<file path="config.mk">
export PLATFORM = ihp-sg13g2
export DESIGN_NAME = dvi_test_pattern_source
export DESIGN_NICKNAME = d
export VERILOG_FILES = /design/src/rtl/dvi_pattern_pkg.sv /design/src/rtl/dvi_box_animator.sv /design/src/rtl/dvi_test_pattern_source.sv
export SDC_FILE = /design/constraint.sdc
export NUM_CORES = 1
export LEC_CHECK = 0
export BUFFER_PORTS_ARGS = -buffer_cell sg13g2_buf_2
export CAP_MARGIN = 10
export CORE_AREA = 20 20 184 227
export CTS_CLUSTER_DIAMETER = 40
export CTS_CLUSTER_SIZE = 6
export DETAILED_ROUTE_END_ITERATION = 10
export DIE_AREA = 0 0 204 247
export PLACE_DENSITY_LB_ADDON = 0.2
export SLEW_MARGIN = 15
export SYNTH_ARGS = -nofsm -noshare
export SYNTH_HDL_FRONTEND = slang
export SYNTH_SLANG_ARGS = --single-unit
</file>
<file path="constraint.sdc">
create_clock -name pixelClock -period 1.7 [get_ports pixelClock]
set_input_delay 0.17 -clock pixelClock [delete_from_list [all_inputs] [get_ports pixelClock]]
set_output_delay 0.17 -clock pixelClock [all_outputs]
set_load 0.03 [all_outputs]
</file>
<file path="src/rtl/dvi_pattern_pkg.sv">
// Shared definitions for the 720p test-pattern source: pattern indices,
// 24-bit colour constants, the colour-bar table and the box bounce rule.
package dvi_pattern_pkg;

  localparam logic [2:0] PAT_BARS       = 3'd0;
  localparam logic [2:0] PAT_GRADIENT   = 3'd1;
  localparam logic [2:0] PAT_CROSSHATCH = 3'd2;
  localparam logic [2:0] PAT_CHECKER    = 3'd3;
  localparam logic [2:0] PAT_BOX        = 3'd4;
  localparam logic [2:0] PAT_WHITE      = 3'd5;
  localparam logic [2:0] PAT_BLACK      = 3'd6;
  localparam logic [2:0] PAT_GREY       = 3'd7;

  typedef logic [23:0] rgb_t;

  localparam rgb_t WHITE     = 24'hFFFFFF;
  localparam rgb_t YELLOW    = 24'hFFFF00;
  localparam rgb_t CYAN      = 24'h00FFFF;
  localparam rgb_t GREEN     = 24'h00FF00;
  localparam rgb_t MAGENTA   = 24'hFF00FF;
  localparam rgb_t RED       = 24'hFF0000;
  localparam rgb_t BLUE      = 24'h0000FF;
  localparam rgb_t BLACK     = 24'h000000;
  localparam rgb_t GREY50    = 24'h808080;
  localparam rgb_t DARK_GREY = 24'h202020;

  // Left-to-right bar order across the active line.
  localparam rgb_t BAR_COLOURS [8] = '{WHITE, YELLOW, CYAN, GREEN, MAGENTA, RED, BLUE, BLACK};

  typedef enum logic {DIR_POS, DIR_NEG} dir_t;

  typedef struct packed {
    logic [11:0] pos;
    dir_t        dir;
  } axis_t;

  // One frame of bounce motion along a single axis, clamped to [0, maxPos].
  function automatic axis_t bounceStep(input logic [11:0] pos, input dir_t dir,
                                       input logic [11:0] maxPos, input logic [11:0] step);
    axis_t result;
    result.pos = pos;
    result.dir = dir;
    if (dir == DIR_POS) begin
      if (pos + step >= maxPos) begin
        result.pos = maxPos;
        result.dir = DIR_NEG;
      end else begin
        result.pos = pos + step;
      end
    end else begin
      if (pos <= step) begin
        result.pos = '0;
        result.dir = DIR_POS;
      end else begin
        result.pos = pos - step;
      end
    end
    return result;
  endfunction

endpackage

</file>
<file path="src/rtl/dvi_box_animator.sv">
// Moving-box position generator: advances the box one step per frame and
// reverses direction independently on each axis at the active-area edges.
module dvi_box_animator #(
  parameter int H_ACTIVE = 1280,
  parameter int V_ACTIVE = 720,
  parameter int BOX_SIZE = 64,
  parameter int BOX_STEP = 2
) (
  input  logic        pixelClock,
  input  logic        resetN,
  input  logic        frameStart,
  output logic [11:0] boxX,
  output logic [11:0] boxY
);
  import dvi_pattern_pkg::*;

  localparam logic [11:0] X_MAX = 12'(H_ACTIVE - BOX_SIZE);
  localparam logic [11:0] Y_MAX = 12'(V_ACTIVE - BOX_SIZE);
  localparam logic [11:0] STEP  = 12'(BOX_STEP);

  dir_t  dirX, dirY;
  axis_t nextX, nextY;

  // Position and direction registers; box starts at the origin heading +X/+Y.
  // NOTE: sequential state uses <= so every register samples pre-edge values.
  always_ff @(posedge pixelClock or negedge resetN) begin
    if (!resetN) begin
      boxX <= '0;
      boxY <= '0;
      dirX <= DIR_POS;
      dirY <= DIR_POS;
    end else begin
      boxX <= nextX.pos;
      boxY <= nextY.pos;
      dirX <= nextX.dir;
      dirY <= nextY.dir;
    end
  end

  // Next-state: hold between frames, take one bounce step on each frameStart.
  // NOTE: hold values are assigned first so no path leaves a latch behind.
  always_comb begin
    nextX = '{pos: boxX, dir: dirX};
    nextY = '{pos: boxY, dir: dirY};
    if (frameStart) begin
      nextX = bounceStep(boxX, dirX, X_MAX, STEP);
      nextY = bounceStep(boxY, dirY, Y_MAX, STEP);
    end
  end

endmodule

</file>
<file path="src/rtl/dvi_test_pattern_source.sv">
// Selectable 720p test-pattern source feeding DviEncoder. Pattern changes
// take effect only on the vSync leading edge; RGB and sync outputs share a
// 2-cycle pipeline. Optional macro DVI_PATTERN_BORDER_EN overlays a 1-px
// white border on every pattern except solid black.
module dvi_test_pattern_source #(
  parameter int H_ACTIVE        = 1280,
  parameter int V_ACTIVE        = 720,
  parameter int BOX_SIZE        = 64,
  parameter int BOX_STEP        = 2,
  parameter bit SYNC_ACTIVE_LOW = 1'b0
) (
  input  logic        pixelClock,
  input  logic        resetN,
  input  logic        dataEnable,
  input  logic        hSync,
  input  logic        vSync,
  input  logic [11:0] hPos,
  input  logic [10:0] vPos,
  input  logic [2:0]  patternSelect,
  output logic [7:0]  red,
  output logic [7:0]  green,
  output logic [7:0]  blue,
  output logic        dataEnableOut,
  output logic        hSyncOut,
  output logic        vSyncOut,
  output logic [2:0]  activePattern
);
  import dvi_pattern_pkg::*;

  localparam int          BAR_WIDTH = H_ACTIVE / 8;
  localparam int          BAR_CNT_W = $clog2(BAR_WIDTH);
  localparam logic        SYNC_IDLE = SYNC_ACTIVE_LOW;

  logic                 vSyncActive, vSyncActivePrev, frameStart;
  logic [BAR_CNT_W-1:0] barCount;
  logic [2:0]           barIndex;
  logic [11:0]          boxX, boxY, vPosWide;
  logic                 insideBox;
  rgb_t                 pixelColour;
  logic                 stageDe, stageHSync, stageVSync;
  rgb_t                 stageRgb, outRgb;

  assign vSyncActive = vSync ^ SYNC_ACTIVE_LOW;
  assign frameStart  = vSyncActive & ~vSyncActivePrev;
  assign vPosWide    = {1'b0, vPos};

  // vSync edge detect and frame-aligned pattern latch.
  always_ff @(posedge pixelClock or negedge resetN) begin
    if (!resetN) begin
      vSyncActivePrev <= 1'b0;
      activePattern   <= PAT_BARS;
    end else begin
      vSyncActivePrev <= vSyncActive;
      if (frameStart) activePattern <= patternSelect;
    end
  end

  // Bar position counter; held at zero through blanking so the first pixel
  // after each dataEnable rise starts bar 0, and wraps every BAR_WIDTH pixels.
  always_ff @(posedge pixelClock or negedge resetN) begin
    if (!resetN) begin
      barCount <= '0;
      barIndex <= '0;
    end else if (!dataEnable) begin
      barCount <= '0;
      barIndex <= '0;
    end else if (barCount == BAR_CNT_W'(BAR_WIDTH - 1)) begin
      barCount <= '0;
      barIndex <= barIndex + 3'd1;
    end else begin
      barCount <= barCount + 1'b1;
    end
  end

  dvi_box_animator #(
    .H_ACTIVE (H_ACTIVE),
    .V_ACTIVE (V_ACTIVE),
    .BOX_SIZE (BOX_SIZE),
    .BOX_STEP (BOX_STEP)
  ) boxAnimator (
    .pixelClock (pixelClock),
    .resetN     (resetN),
    .frameStart (frameStart),
    .boxX       (boxX),
    .boxY       (boxY)
  );

  assign insideBox = (hPos >= boxX) && (hPos < boxX + 12'(BOX_SIZE)) &&
                     (vPosWide >= boxY) && (vPosWide < boxY + 12'(BOX_SIZE));

`ifdef DVI_PATTERN_BORDER_EN
  logic onBorder;
  assign onBorder = (hPos == 12'd0) || (hPos == 12'(H_ACTIVE - 1)) ||
                    (vPosWide == 12'd0) || (vPosWide == 12'(V_ACTIVE - 1));
`endif

  // Pattern mux for the pixel currently presented by the timing generator.
  always_comb begin
    pixelColour = BLACK;
    case (activePattern)
      PAT_BARS:       pixelColour = BAR_COLOURS[barIndex];
      PAT_GRADIENT:   pixelColour = {hPos[10:3], vPos[9:2], ~hPos[10:3]};
      PAT_CROSSHATCH: pixelColour = (hPos[5:0] == 6'd0 || vPos[5:0] == 6'd0) ? WHITE : BLACK;
      PAT_CHECKER:    pixelColour = (hPos[6] ^ vPos[6]) ? WHITE : BLACK;
      PAT_BOX:        pixelColour = insideBox ? WHITE : DARK_GREY;
      PAT_WHITE:      pixelColour = WHITE;
      PAT_BLACK:      pixelColour = BLACK;
      default:        pixelColour = GREY50;
    endcase
`ifdef DVI_PATTERN_BORDER_EN
    if (onBorder && activePattern != PAT_BLACK) pixelColour = WHITE;
`endif
  end

  // Two-stage pipeline keeping RGB and timing aligned; colour is blanked
  // whenever the accompanying dataEnable is low.
  always_ff @(posedge pixelClock or negedge resetN) begin
    if (!resetN) begin
      stageDe       <= 1'b0;
      stageHSync    <= SYNC_IDLE;
      stageVSync    <= SYNC_IDLE;
      stageRgb      <= BLACK;
      dataEnableOut <= 1'b0;
      hSyncOut      <= SYNC_IDLE;
      vSyncOut      <= SYNC_IDLE;
      outRgb        <= BLACK;
    end else begin
      stageDe       <= dataEnable;
      stageHSync    <= hSync;
      stageVSync    <= vSync;
      stageRgb      <= dataEnable ? pixelColour : BLACK;
      dataEnableOut <= stageDe;
      hSyncOut      <= stageHSync;
      vSyncOut      <= stageVSync;
      outRgb        <= stageRgb;
    end
  end

  assign {red, green, blue} = outRgb;

endmodule

</file>
==> metrics.md <==
| Metric | Value |
|---|---|
| CP Capture Type | flop |
| First-pass GRT wire length | 32390 um |
| Final Hold Fails | 0 |
| Worst-margin pin slew | 0.3139 ns |
| Layout fillers | 2238 |
| Synth Flop Type | dfrbpq_1 |
| Fmax achieved | 650.5 MHz |
| Min Tclk post-route | 1.537 ns |
| Post-Syn Instances | 671 |
| H-tree depth | 4 |
| Row count | 54 |
| DR WL Metal4 | 990 um |
| RSZ-0062 raised after global routing | false |
| Via count | 5140 |
| Syn avg cell area | 14.72 sq um |
| TritonCTS Buffers | 17 |
| Largest cells by area after synthesis | dfrbpq_1 (46%), o21ai_1 (8.7%), a21oi_1 (6.1%) |
| Antenna violations before repair | 0 |
| Dpl hpwl | 16650 um |
| Ports | 61 |
| Initial core utilization | 0.2955 |
| CP Cell Sequence | and4_2 > and2_2 > nand4_1 > a21oi_2 > a221oi_1 > a21oi_1 > a21o_1 |
| Total leakage power | 1421 nW |
| Worst IR Drop VDD | 0.01368 V |
| PortBufs | 60 |
| Sequential-to-total area share from yosys stat | 0.4565 |
| Final Slew Violations | 0 |
| Tap cell count | 0 |
| Pwr Total | 7.612 mW |
| Slowest stage delay, CP | 0.27 ns |
| Synth-to-Final Area Change | 16.46% |
| Worst-path fanout max | 7 |
| Setup Viol. Count Final | 0 |
| Yosys warnings | 1 |
| Library cells used by synthesis | 34 |
| CTS tree | done |
| Metal2 WL | 11640 um |
| Rel. slew slack | 0.8748 |
| GRT overflow | 0 |
| Die Span X | 204 um |
| Post-Syn Nets | 702 |
| Core Region | 33410 sq um |
| Power Dens Cells | 661.9 nW/um^2 |
| Hold Slack | 0.08442 ns |
| WP data arrival | 1.72 ns |
| MaxCap Viol Count | 0 |
| Cell with the most instances after synthesis | o21ai_1 |
| Failing checks | fanout limit |
| Status | complete, but fails checks |
| Yosys reg bits | 92 |
| Full die area | 50390 sq um |
| Setup TNS Final | 0 ns |
| Nets | 825 |
| Yosys top cell by area | dfrbpq_1 |
| Vert. Die Dim | 247 um |
| First-pass DRT Iterations | 5 |
| Post-Syn Area | 9874 sq um |
| Layout cell share with drive strength beyond 1 | 0.1319 |
| GR Util All Layers | 0.05531 |
| Total inserted antenna cells | 0 |
| Number of global-route vias before repair | 4999 |
| Synth top cells by count | o21ai_1 (95), dfrbpq_1 (92), a21oi_1 (66), nand2_1 (54), nor2_1 (54) |
| Critical Path Start Type | flop |
| Max-fanout violation count | 1 |
| Max Root-Sink Buffers | 2 |
| DRT Wirelength | 20800 um |
| Routed vias/inst | 6.457 |
| Slowest CP cell | and4_2 |
| # clock sinks | 92 |
| Hold Path Class | input port to asynchronous set/reset pin |
| Worst Path Class, Setup | flop to flop |
| Post-route ant nets | 0 |
| WL/cell | 26.13 um |
| Top-area cell type share of the netlist area | 0.4565 |
| RD Place Congestion | 0.4885 |
| Fin Clk Skew | 0.01881 ns |
| DR iter-0 viols | 266 |
| WL Metal3 | 8158 um |
| Clock Tree Root | buf_8 |
| Largest net degree at the start of global routing | 17 |
| Util after Layout | 0.3442 |
| Final Cycle Share | 0.9043 |
| DR DRC count | 0 |
| Clk slew on worst S/H paths | 0.03 ns |
| Skew-Pair Late Insertion Delay | 0.31 ns |
| Worst Path Required | 1.88 ns |
cells in the final DEF (no fill, tap or decap), drive strengths merged, types with 15 or more instances in the layout:
cell type  netlist  layout
inv             28      32
dfrbpq          92      92
nor3            21      21
and2            15      15
nor2            55      55
nand2b          29      29
a22oi           15      15
nand2           54      54
buf             56     171
a21oi           67      67
a221oi          15      15
nor2b           40      40
nand3           31      31
o21ai           95      95
critical path, delay by kind of cell, from the launching register on:
kind               cells  cell delay (ns)
and+or+nand+nor        3             0.62
DFF                    1             0.25
AOI/OAI and AO/OA      4             0.56
sequential cells by signal (all words and copies together) (netlist names):
signal and count:
boxAnimator.boxY 11, boxAnimator.dirX 1, vSyncOut 1, stageVSync 1, barIndex 3, stageRgb 24, dataEnableOut 1, stageHSync 1
hSyncOut 1, stageDe 1, outRgb 24, activePattern 3, barCount 8, boxAnimator.boxX 11, boxAnimator.dirY 1
cell type report:
| type | instances | area (sq um) | share of cell area |
|---|---|---|---|
| Timing Repair Buffer | 160 | 1383 | 0.1202 |
| Multi-Input combinational cell | 495 | 4681 | 0.4071 |
| Clock inverter | 4 | 21.77 | 0.001893 |
| Clock buffer | 17 | 749.3 | 0.06516 |
| Sequential cell | 92 | 4512 | 0.3924 |
| Inverter | 28 | 152.4 | 0.01325 |
metal layers:
metal / track usage / vias to the layer above / part of all wire
Metal1: - / 2643 / -
Metal2: 0.1531 / 2327 / 0.56
Metal3: 0.07595 / 166 / 0.39
Metal4: 0.001046 / 4 / 0.048
Metal5: 0 / - / 0.00058
per-stage QoR:
stage	setup slack, ns	instance area, sq um	std cells
finish	0.1627	11500	796
global route	0.005161	11500	796
CTS	0.03681	11350	783
detailed placement	0.04444	10530	759
global placement	0.1220	10530	759
floorplan	0.3381	9874	671
power breakdown:
group	total (mW)	switching (mW)	internal, mW
logic	1.90	1.15	0.742
clock network	2.07	0.648	1.42
registers	3.65	0.217	3.43
kinds of logic (layout without fill, tap and decap cells):
group / after synthesis / in the layout / share of synthesized area
buffers and inverters: 84 / 209 / 0.07093
AO/OA/AOI/OAI: 202 / 202 / 0.2008
XOR/XNOR: 13 / 13 / 0.01911
multiplexers: 4 / 4 / 0.007351
flip-flops: 92 / 92 / 0.4565
AND/OR/NAND/NOR: 276 / 276 / 0.2453
timing repair:
item / in CTS / in global routing
hold endpoints to repair: 3 / 3
resized for setup: 0 / 12
setup buffers: 0 / 10
hold buffers: 3 / 3
setup endpoints to repair: 0 / 23
final timing paths:
check                                     from             endpoint  slack (ns)  cells after the start
setup reg to reg           boxAnimator.boxX[4]  boxAnimator.boxX[3]        0.16                      7
hold reg to reg                   stageRgb[18]           outRgb[18]        0.19                      0
max in group asynchronous               resetN          barCount[4]        1.06                      4
min in group pixelClock           stageRgb[18]           outRgb[18]        0.19                      0
setup / recovery           boxAnimator.boxX[4]  boxAnimator.boxX[3]        0.16                      7
hold / removal                          resetN         stageRgb[18]        0.08                      1
Power figures use the tool's default switching activity.
